File: config.mk
export PLATFORM = ihp-sg13g2
export DESIGN_NAME = q2_sequencer_flat
export DESIGN_NICKNAME = d
export VERILOG_FILES = /design/src/rtl/q2_pkg.sv /design/src/rtl/q2_sequencer_if.sv /design/src/rtl/q2_phase_timer.sv /design/src/rtl/q2_sequencer.sv /design/src/flat_wrapper.sv
export SDC_FILE = /design/constraint.sdc
export NUM_CORES = 1
export LEC_CHECK = 0
export ABC_AREA = 0
export BUFFER_PORTS_ARGS = -buffer_cell sg13g2_buf_2
export CORE_AREA = 35 35 98 101
export DETAILED_ROUTE_END_ITERATION = 7
export DIE_AREA = 0 0 133 136
export GPL_TIMING_DRIVEN = 0
export MAX_ROUTING_LAYER = Metal4
export SYNTH_ARGS = -nofsm -noshare
export SYNTH_HDL_FRONTEND = slang
export SYNTH_SLANG_ARGS = --single-unit
File: constraint.sdc
create_clock -name clk -period 1 [get_ports clk]
set_input_delay 0.1 -clock clk [delete_from_list [all_inputs] [get_ports clk]]
set_output_delay 0.1 -clock clk [all_outputs]
set_load 0.01 [all_outputs]
File: src/rtl/q2_pkg.sv
// Shared state encodings and defaults for the q2 instruction sequencer.
package q2_pkg;

    localparam int unsigned PHASE_CYCLES_DEF = 4;
    localparam int unsigned ALU_BITS_DEF     = 8;

    localparam logic [3:0] ST_FETCH     = 4'b0000;
    localparam logic [3:0] ST_DEREF     = 4'b0001;
    localparam logic [3:0] ST_LOAD      = 4'b0010;
    localparam logic [3:0] ST_EXEC      = 4'b0011;
    localparam logic [3:0] ST_ALU_FIRST = 4'b0100;
    localparam logic [3:0] ST_ALU_LAST  = 4'(3 + ALU_BITS_DEF);

    typedef enum logic [1:0] {
        RC_STOPPED,
        RC_RUN,
        RC_STEP
    } run_state_e;

    function automatic logic [3:0] alu_last(input int unsigned bits);
        return 4'(3 + bits);
    endfunction

endpackage

File: src/rtl/q2_sequencer_if.sv
// Front-panel controls and state-bit outputs shared between the sequencer and q2_control.
interface q2_sequencer_if;

    logic run_sw;
    logic step_sw;
    logic s2in;
    logic op2;
    logic halt;
    logic s0;
    logic s1;
    logic s2;
    logic s3;
    logic ws;
    logic running;

    modport master (
        input  run_sw, step_sw, s2in, op2, halt,
        output s0, s1, s2, s3, ws, running
    );

    modport slave (
        output run_sw, step_sw, s2in, op2, halt,
        input  s0, s1, s2, s3, ws, running
    );

endinterface

File: src/rtl/q2_phase_timer.sv
// Counts clocks within a state and produces the registered end-of-state write strobe.
module q2_phase_timer
    import q2_pkg::*;
#(
    parameter int unsigned PHASE_CYCLES = PHASE_CYCLES_DEF
) (
    input  logic clk,
    input  logic rst,
    input  logic enable,
    output logic ws
);

    localparam logic [3:0] PH_LAST    = 4'(PHASE_CYCLES - 1);
    localparam logic [3:0] PH_PRELAST = 4'(PHASE_CYCLES - 2);

    logic [3:0] r_phase;
    logic       r_ws;

    // ws is set one phase early so it rises together with phase == PH_LAST.
    always_ff @(posedge clk) begin
        if (rst || !enable) begin
            r_phase <= '0;
            r_ws    <= 1'b0;
        end else begin
            r_ws    <= (r_phase == PH_PRELAST);
            r_phase <= (r_phase == PH_LAST) ? '0 : r_phase + 4'd1;
        end
    end

    assign ws = r_ws;

endmodule

File: src/rtl/q2_sequencer.sv
// Instruction-cycle state sequencer with front-panel run/step/stop control and halt latch.
module q2_sequencer
    import q2_pkg::*;
#(
    parameter int unsigned PHASE_CYCLES = PHASE_CYCLES_DEF,
    parameter int unsigned ALU_BITS     = ALU_BITS_DEF
) (
    input  logic           clk,
    input  logic           rst,
    q2_sequencer_if.master bus
);

    localparam logic [3:0] ST_ALU_END = alu_last(ALU_BITS);

    logic [3:0] r_state;
    logic [3:0] w_succ;
    logic [3:0] w_state_next;
    run_state_e r_rc;
    run_state_e w_rc_next;
    logic       r_step_d;
    logic       r_halt_pend;
    logic       w_ws;
    logic       w_running;
    logic       w_step_rise;
    logic       w_boundary;
    logic       w_halt_now;
    logic       w_unused_op2;

    q2_phase_timer #(
        .PHASE_CYCLES(PHASE_CYCLES)
    ) u_timer (
        .clk    (clk),
        .rst    (rst),
        .enable (w_running),
        .ws     (w_ws)
    );

    always_comb begin
        w_succ = ST_FETCH;
        case (r_state)
            ST_FETCH: w_succ = ST_DEREF;
            ST_DEREF: w_succ = ST_LOAD;
            ST_LOAD:  w_succ = ST_EXEC;
            ST_EXEC:  w_succ = bus.s2in ? ST_ALU_FIRST : ST_FETCH;
            default: begin
                if (r_state >= ST_ALU_FIRST && r_state < ST_ALU_END) begin
                    w_succ = r_state + 4'd1;
                end
            end
        endcase
    end

    assign w_boundary   = (w_succ == ST_FETCH);
    assign w_halt_now   = (r_state == ST_EXEC) && bus.halt;
    assign w_state_next = w_ws ? w_succ : r_state;
    assign w_step_rise  = bus.step_sw & ~r_step_d;
    assign w_running    = (r_rc != RC_STOPPED);
    assign w_unused_op2 = bus.op2;

    // Halt sampled at an exec ws that itself ends the instruction must stop it too.
    always_comb begin
        w_rc_next = r_rc;
        case (r_rc)
            RC_STOPPED: begin
                if (bus.run_sw) begin
                    w_rc_next = RC_RUN;
                end else if (w_step_rise) begin
                    w_rc_next = RC_STEP;
                end
            end
            RC_RUN, RC_STEP: begin
                if (w_ws && w_boundary &&
                    (r_rc == RC_STEP || !bus.run_sw || r_halt_pend || w_halt_now)) begin
                    w_rc_next = RC_STOPPED;
                end
            end
            default: w_rc_next = RC_STOPPED;
        endcase
    end

    always_ff @(posedge clk) begin
        if (rst) begin
            r_rc <= RC_STOPPED;
        end else begin
            r_rc <= w_rc_next;
        end
    end

    always_ff @(posedge clk) begin
        if (rst) begin
            r_state     <= ST_FETCH;
            r_step_d    <= 1'b0;
            r_halt_pend <= 1'b0;
        end else begin
            r_state  <= w_state_next;
            r_step_d <= bus.step_sw;
            if (w_ws && w_boundary) begin
                r_halt_pend <= 1'b0;
            end else if (w_ws && w_halt_now) begin
                r_halt_pend <= 1'b1;
            end
        end
    end

    assign bus.s0      = r_state[0];
    assign bus.s1      = r_state[1];
    assign bus.s2      = r_state[2];
    assign bus.s3      = r_state[3];
    assign bus.ws      = w_ws;
    assign bus.running = w_running;

endmodule
File: src/flat_wrapper.sv
// flat-port wrapper written by rule: the top's interface ports become plain ports
module q2_sequencer_flat import q2_pkg::*;
#(
    parameter int unsigned PHASE_CYCLES = PHASE_CYCLES_DEF,
    parameter int unsigned ALU_BITS     = ALU_BITS_DEF
)
  (clk, rst, bus_run_sw, bus_step_sw, bus_s2in, bus_op2, bus_halt, bus_s0, bus_s1, bus_s2, bus_s3, bus_ws, bus_running);
  q2_sequencer_if bus_i ();
  input  logic clk;
  input  logic rst;
  input wire logic [$bits(bus_i.run_sw)-1:0] bus_run_sw;
  input wire logic [$bits(bus_i.step_sw)-1:0] bus_step_sw;
  input wire logic [$bits(bus_i.s2in)-1:0] bus_s2in;
  input wire logic [$bits(bus_i.op2)-1:0] bus_op2;
  input wire logic [$bits(bus_i.halt)-1:0] bus_halt;
  output wire logic [$bits(bus_i.s0)-1:0] bus_s0;
  output wire logic [$bits(bus_i.s1)-1:0] bus_s1;
  output wire logic [$bits(bus_i.s2)-1:0] bus_s2;
  output wire logic [$bits(bus_i.s3)-1:0] bus_s3;
  output wire logic [$bits(bus_i.ws)-1:0] bus_ws;
  output wire logic [$bits(bus_i.running)-1:0] bus_running;
  assign bus_i.run_sw = bus_run_sw;
  assign bus_i.step_sw = bus_step_sw;
  assign bus_i.s2in = bus_s2in;
  assign bus_i.op2 = bus_op2;
  assign bus_i.halt = bus_halt;
  assign bus_s0 = bus_i.s0;
  assign bus_s1 = bus_i.s1;
  assign bus_s2 = bus_i.s2;
  assign bus_s3 = bus_i.s3;
  assign bus_ws = bus_i.ws;
  assign bus_running = bus_i.running;
  q2_sequencer #(.PHASE_CYCLES(PHASE_CYCLES), .ALU_BITS(ALU_BITS)) u_core (.clk(clk), .rst(rst), .bus(bus_i));
endmodule
==> results of run 1 <==
## worst max-delay path by stage
stage / start / end / cells after the start
6_report: u_core.r_state[2] / u_core.r_rc[0] / 6
5_1_grt: u_core.r_state[2] / u_core.r_rc[0] / 6
4_1_cts: u_core.r_state[2] / u_core.r_rc[0] / 6
3_5_place_dp: u_core.r_state[2] / u_core.r_rc[0] / 5
3_3_place_gp: u_core.r_state[2] / u_core.r_rc[0] / 4
2_1_floorplan: u_core.r_state[0] / u_core.r_rc[0] / 4
## power by group
| group | switching [mW] | internal (mW) |
|---|---|---|
| combinational | 0.0291 | 0.0230 |
| clock | 0.109 | 0.0634 |
| sequential | 0.00989 | 0.715 |
## logic make-up (layout without fill, tap and decap cells)
family                    Yosys count  after routing
DFF                                13             13
AOI/OAI and AO/OA                  15             15
other                               1             13
buffers and inverters               8             27
xor gates and xnor gates            2              2
and+or+nand+nor                    29             29
## state kept, by name (all words and copies together) (netlist names)
name and count:
u_core.r_rc 2, u_core.r_state 4, u_core.u_timer.ws 1, u_core.r_halt_pend 1, u_core.u_timer.r_phase 4, u_core.r_step_d 1
## layer usage
metal / vias to the layer above / GRT usage (%) / share of wire [%]
Metal3: 0 / 2.87 / 48
Metal5: - / - / 0
Metal2: 236 / 3.78 / 52
Metal4: 0 / 0 / 0
Metal1: 291 / - / -
## timing repair
| item | CTS | global route |
|---|---|---|
| pin swaps | 1 | 1 |
| endpoints found under the setup margin | 1 | 2 |
| setup buffers | 1 | 2 |
| gates resized for setup | 1 | 2 |
## cell usage in the layout (no fill, tap or decap)
cell type  count
nand4_1        2
tiehi         13
nand2_1        2
nand2b_1       3
xor2_1         1
buf_2         15
nor2_1         6
dfrbpq_1      13
or2_1          2
o21ai_1        4
and4_1         1
xnor2_1        1
buf_1          3
nand3b_1       1
a21oi_1        6
and2_1         2
a21o_1         2
nand3_1        1
a221oi_1       1
nor3_1         4
a22oi_1        2
nor2b_1        2
inv_1          8
nor4_1         1
nand2_2        1
nor4_2         1
buf_4          1
## critical path, stage by stage (launching register included)
cell and delay (ns):
dfrbpq_1 0.19, buf_4 0.09, or2_1 0.11, a221oi_1 0.12, buf_2 0.12, o21ai_1 0.06
a21o_1 0.12
## area by class of cell
class / instances / share of cell area, %
buffer: 1 / 0.645
tie: 13 / 6.71
multi-input combinational: 46 / 32.6
sequential: 13 / 45.3
clock inverter: 1 / 0.387
inverter: 7 / 2.71
clock buffer: 3 / 1.94
timing repair buffer: 15 / 9.68
==> out/results.ini, run 1 <==
[cells_and_area]
seq_area_um2 = 637
fill_cells = 258
n_antenna_cell = 0
multi_input_area_um2 = 459
areaGrowthSynthToFinish_pct = 23.4
layout-drive-gt1-share_pct = 18.2
post-route-util_pct = 37.0
stdcell_area_um2 = 1410
finalNonFillerCells = 99
nets = 107

[drt]
wl_metal3_mm = 1.02
avgViaCountPerCell = 5.32
wl_metal4_um = 0
vias = 527
ant_nets = 0
dr.pass1.iters = 2
wl_per_cell_um = 21.3
post-route-drc-count = 0
wl_mm = 2.11
drtIter0Drc = 7
wl_metal2_mm = 1.09

[critical_path]
cp-start-kind = flop
reg2reg_from = u_core.r_state[2]
path_class = reg -> reg
cp.required_ns = 1.07
arrival_ns = 1.00
ff2ff_path_depth = 6
regToRegEndpoint = u_core.r_rc[0]
cp-end-kind = flop
path_max_fanout = 8
reg2reg_slack_ns = 0.08

[place]
port-buffer-count = 10
place_inst = 92
dp_hpwl_mm = 1.63
postPlaceCellArea_um2 = 1330
place_ws_ns = -0.00232
place.gp.congestion = 0.625

[clocking]
cts_tree = built
hold_buffers = 0
clockBufferDepth = 2
cts_made_buffers = 3
root_buffer = buf_2
numClockSinks = 13
htreeDepth = 1
clk-insertion-delay-late_ns = 0.18
cts.clk_slew.worst_paths_ns = 0.07

[timing]
tns_ns = 0
setup_slack_ns = 0.0779
rsz0062_at_grt = no
fin_crit_sh_pct = 92.2
drv_fanout = 0
worstMarginPinSlew_ns = 0.165
holdWs_ns = 0.0459
fin_crit_ns = 0.922
hold_violations = 0
max-slew-margin-rel_pct = 93.4
finClkSkew_ns = 0.000168
drv_slew = 0
final-setup-viol-count = 0
fmax_ghz = 1.08

[synthesis]
synth_comb_area_leader = simple AND/OR/NAND/NOR gates
synth_area_leaders = dfrbpq_1 56%, a21oi_1 4.8%, nor2_1 3.8%
synth_compound_area_share_pct = 13.4
ys_ff_latch = 13
syn_area_um2 = 1140
synth_ff_type = dfrbpq_1
postSynthCellCount = 68
synth.avg_cell_area_um2 = 16.8
synthMuxAreaShare_pct = 0
synth_cell_types = 24
yosys.area_share.simple_pct = 23.4
yosys.area.top_type_share_pct = 55.9
synth_commonest_cells = 13 x dfrbpq_1, 7 x inv_1, 6 x a21oi_1, 6 x nor2_1
yosysTopAreaCell = dfrbpq_1
yosysWarnings = 1
yosysSeqAreaShare_pct = 55.9
synth.most_common_cell = dfrbpq_1
synth-xor-area-share_pct = 2.55

[global_routing]
grt_usage_pct = 2.28
grt_pass1_vias = 532
grt_max_degree = 9
grt_overflow = 0
grt_pass1_wl_mm = 3.20
antenna_found_initial = 0

[die]
die_area_um2 = 18100
die_w_um = 133
core-area_um2 = 3800
taps = 0
initial_utilization_pct = 30.0
die_h_um = 136
rows = 16
pin_count = 13

[pwr]
power.leakage_nw = 151
vdd_drop_max_mv = 2.13
power_density_nw_per_um2 = 675
p_total_mw = 0.949

[worst_hold_path]
min_from = rst
hp-class = in -> reg
hold_end = u_core.r_step_d
holdPathStages = 2

[job]
cap_violations = 0

[run_status]
status = finished, final reports clean

No activity file was read; power rests on OpenSTA's default activity.
==> run 2: changes to the inputs <==
Settings changed: SLEW_MARGIN from default to 20.
Clock period 1 ns to 0.96 ns, I/O delays scaled along.
==> run 2 against run 1 <==
Net effect:
- core utilization grew 0.76 points
- clock power grew 5%
- global-route usage is essentially flat
- register-to-register slack lost 0.02 ns
- power grew 4.3%
- flip-flop and latch count is the same
- sequential power grew 4.3%
- critical path depth is the same
- via count grew 1.1%
- critical endpoint unchanged
- largest cell class unchanged
- highest routed layer unchanged
==> out/results.ini, run 2 (synthesis results as in run 1) <==
[place]
port-buffer-count = 10  ; unchanged
dp_hpwl_mm = 1.63  ; unchanged
place.gp.congestion = 0.625  ; unchanged
place_inst = 92  ; unchanged

[drt]
drtIter0Drc = 9  ; +2
dr.pass1.iters = 2  ; unchanged
ant_nets = 0  ; unchanged
wl_per_cell_um = 21.1  ; -1.1%
post-route-drc-count = 0  ; unchanged
avgViaCountPerCell = 5.28  ; -0.86%
wl_mm = 2.13  ; +0.85%
vias = 533  ; +1.1%

[clocking]
clockBufferDepth = 2  ; unchanged
hold_buffers = 0  ; unchanged
htreeDepth = 1  ; unchanged
cts_made_buffers = 3  ; unchanged
clk-insertion-delay-late_ns = 0.18  ; about the same
cts.clk_slew.worst_paths_ns = 0.07  ; about the same
cts_tree = built
numClockSinks = 13  ; unchanged
root_buffer = buf_2

[critical_path]
cp.required_ns = 1.03  ; -0.04 ns
regToRegEndpoint = u_core.r_rc[0]
reg2reg_from = u_core.r_state[2]
cp-start-kind = flop
arrival_ns = 0.97  ; -0.03 ns
ff2ff_path_depth = 6  ; unchanged
cp-end-kind = flop
path_max_fanout = 7  ; -1
path_class = reg -> reg
reg2reg_slack_ns = 0.06  ; -0.02 ns

[die]
rows = 16  ; unchanged
die_area_um2 = 18100  ; unchanged
pin_count = 13  ; unchanged
core-area_um2 = 3800  ; unchanged
die_w_um = 133  ; unchanged
taps = 0  ; unchanged
initial_utilization_pct = 30.0  ; unchanged
die_h_um = 136  ; unchanged

[job]
cap_violations = 0  ; unchanged

[cells_and_area]
nets = 109  ; +1.9%
final_cell_mix = 15 x buf_2, 13 x tiehi, 10 x dfrbpq_1, 8 x inv_1
seq_area_um2 = 642  ; +0.85%
multi_input_area_um2 = 459  ; unchanged
layout-drive-gt1-share_pct = 20.8  ; +2.6 points
n_antenna_cell = 0  ; unchanged
fill_cells = 257  ; -0.39%
final_common_cell = buf_2
areaGrowthSynthToFinish_pct = 26.0
largestRegisters = u_core.r_state (4), u_core.u_timer.r_phase (4), u_core.r_rc (2)
finalNonFillerCells = 101  ; +2.0%

[timing]
drv_fanout = 0  ; unchanged
fin_crit_ns = 0.899  ; -0.0229 ns
final-setup-viol-count = 0  ; unchanged
hold_violations = 0  ; unchanged
fmax_ghz = 1.11  ; +2.5%
max-slew-margin-rel_pct = 93.4  ; about the same
finClkSkew_ns = 0.000225  ; +0.0000569 ns
drv_slew = 0  ; unchanged
tns_ns = 0  ; unchanged
worstMarginPinSlew_ns = 0.165  ; +0.000390 ns
rsz0062_at_grt = yes
fin_crit_sh_pct = 93.7  ; +1.5 points

[pwr]
p_clk_share_pct = 18.2  ; about the same
internal_power_mw = 0.836  ; +4.3%
p_switching_mw = 0.154  ; +4.3%
power_density_nw_per_um2 = 690  ; +2.2%
power_frac_seq_pct = 76.3  ; about the same
p_total_mw = 0.990  ; +4.3%
power.leakage_nw = 150  ; -0.75%
combPwrFrac_pct = 5.5  ; about the same
vdd_drop_max_mv = 2.22  ; +4.3%
p_sw_share_pct = 15.6  ; about the same

[worst_hold_path]
holdPathStages = 2  ; unchanged
hold_end = u_core.r_step_d
min_from = rst
hp-class = in -> reg

[global_routing]
grt_overflow = 0  ; unchanged
grt_usage_pct = 2.28  ; +0.0077 points
grt_max_degree = 9  ; unchanged
grt_pass1_wl_mm = 3.21  ; +0.47%
antenna_found_initial = 0  ; unchanged
grt_pass1_vias = 536  ; +0.75%

[run_status]
status = finished, final reports clean

run 2: cell types whose count changed in the layout (fill, tap and decap cells not counted):
cell,previous run,this run
buf_1,3,5
buf_4,1,0
buf_8,0,1
dfrbpq_1,13,10
dfrbpq_2,0,3
run 2: power by group through the flow:
stage / registers (mW) / clock network (mW) / logic, mW
after floorplan: 0.768 / 0 / 0.0333
after global placement: 0.770 / 0 / 0.0512
after detailed placement: 0.770 / 0 / 0.0530
after CTS: 0.753 / 0.187 / 0.0533
after global routing: 0.754 / 0.208 / 0.0615
final: 0.756 / 0.180 / 0.0544
run 2: what timing repair did:
item / 4_1_cts / 5_1_grt
gates cloned: 0 / 0
setup buffers: 1 / 4
setup endpoints to repair: 2 / 2
resized for setup: 2 / 5
pin swaps: 1 / 3
run 2: how the worst max path moves through the flow:
stage                      start        endpoint  cells past startpoint  slack [ns]
2_1_floorplan  u_core.r_state[0]  u_core.r_rc[0]                      4        0.12
3_3_place_gp   u_core.r_state[2]  u_core.r_rc[0]                      4        0.05
3_5_place_dp   u_core.r_state[2]  u_core.r_rc[0]                      5       -0.04
4_1_cts        u_core.r_state[2]  u_core.r_rc[0]                      6        0.02
5_1_grt        u_core.r_state[2]  u_core.r_rc[0]                      6       -0.01
6_report       u_core.r_state[2]  u_core.r_rc[0]                      6        0.06
run 2: layout make-up:
class / count / area share (%)
Timing Repair Buffer: 17 / 11.1
Inverter: 7 / 2.65
Sequential cell: 13 / 44.8
Tie cell: 13 / 6.57
Clock inverter: 1 / 0.379
Clock buffer: 3 / 1.90
Multi-Input combinational cell: 46 / 32.0
Buffer: 1 / 0.632
run 2: per-layer routing:
| metal | routed length (um) | track usage (%) | vias up |
|---|---|---|---|
| Metal3 | 1030 | 2.87 | 0 |
| Metal1 | - | - | 296 |
| Metal5 | 0 | - | - |
| Metal2 | 1100 | 3.80 | 237 |
| Metal4 | 0 | 0 | 0 |
run 2: worst max-delay path, cell delays in order, from the launching register on:
cell and delay [ns]:
dfrbpq_2 0.21, buf_8 0.08, or2_1 0.10, a221oi_1 0.12, buf_2 0.12, o21ai_1 0.05, a21o_1 0.11
run 2: stage by stage:
stage | setup slack [ns] | cell area [um2] | hold slack, ns | util [%]
finish | 0.0608 | 1440 | 0.0420 | 37.7
global placement | 0.0453 | 1320 | 0.257 | 34.6
CTS | 0.0151 | 1380 | 0.0415 | 36.3
global route | -0.0111 | 1440 | 0.0320 | 37.7
floorplan | 0.123 | 1230 | 0.186 | -
detailed placement | -0.0423 | 1330 | 0.233 | 35.0
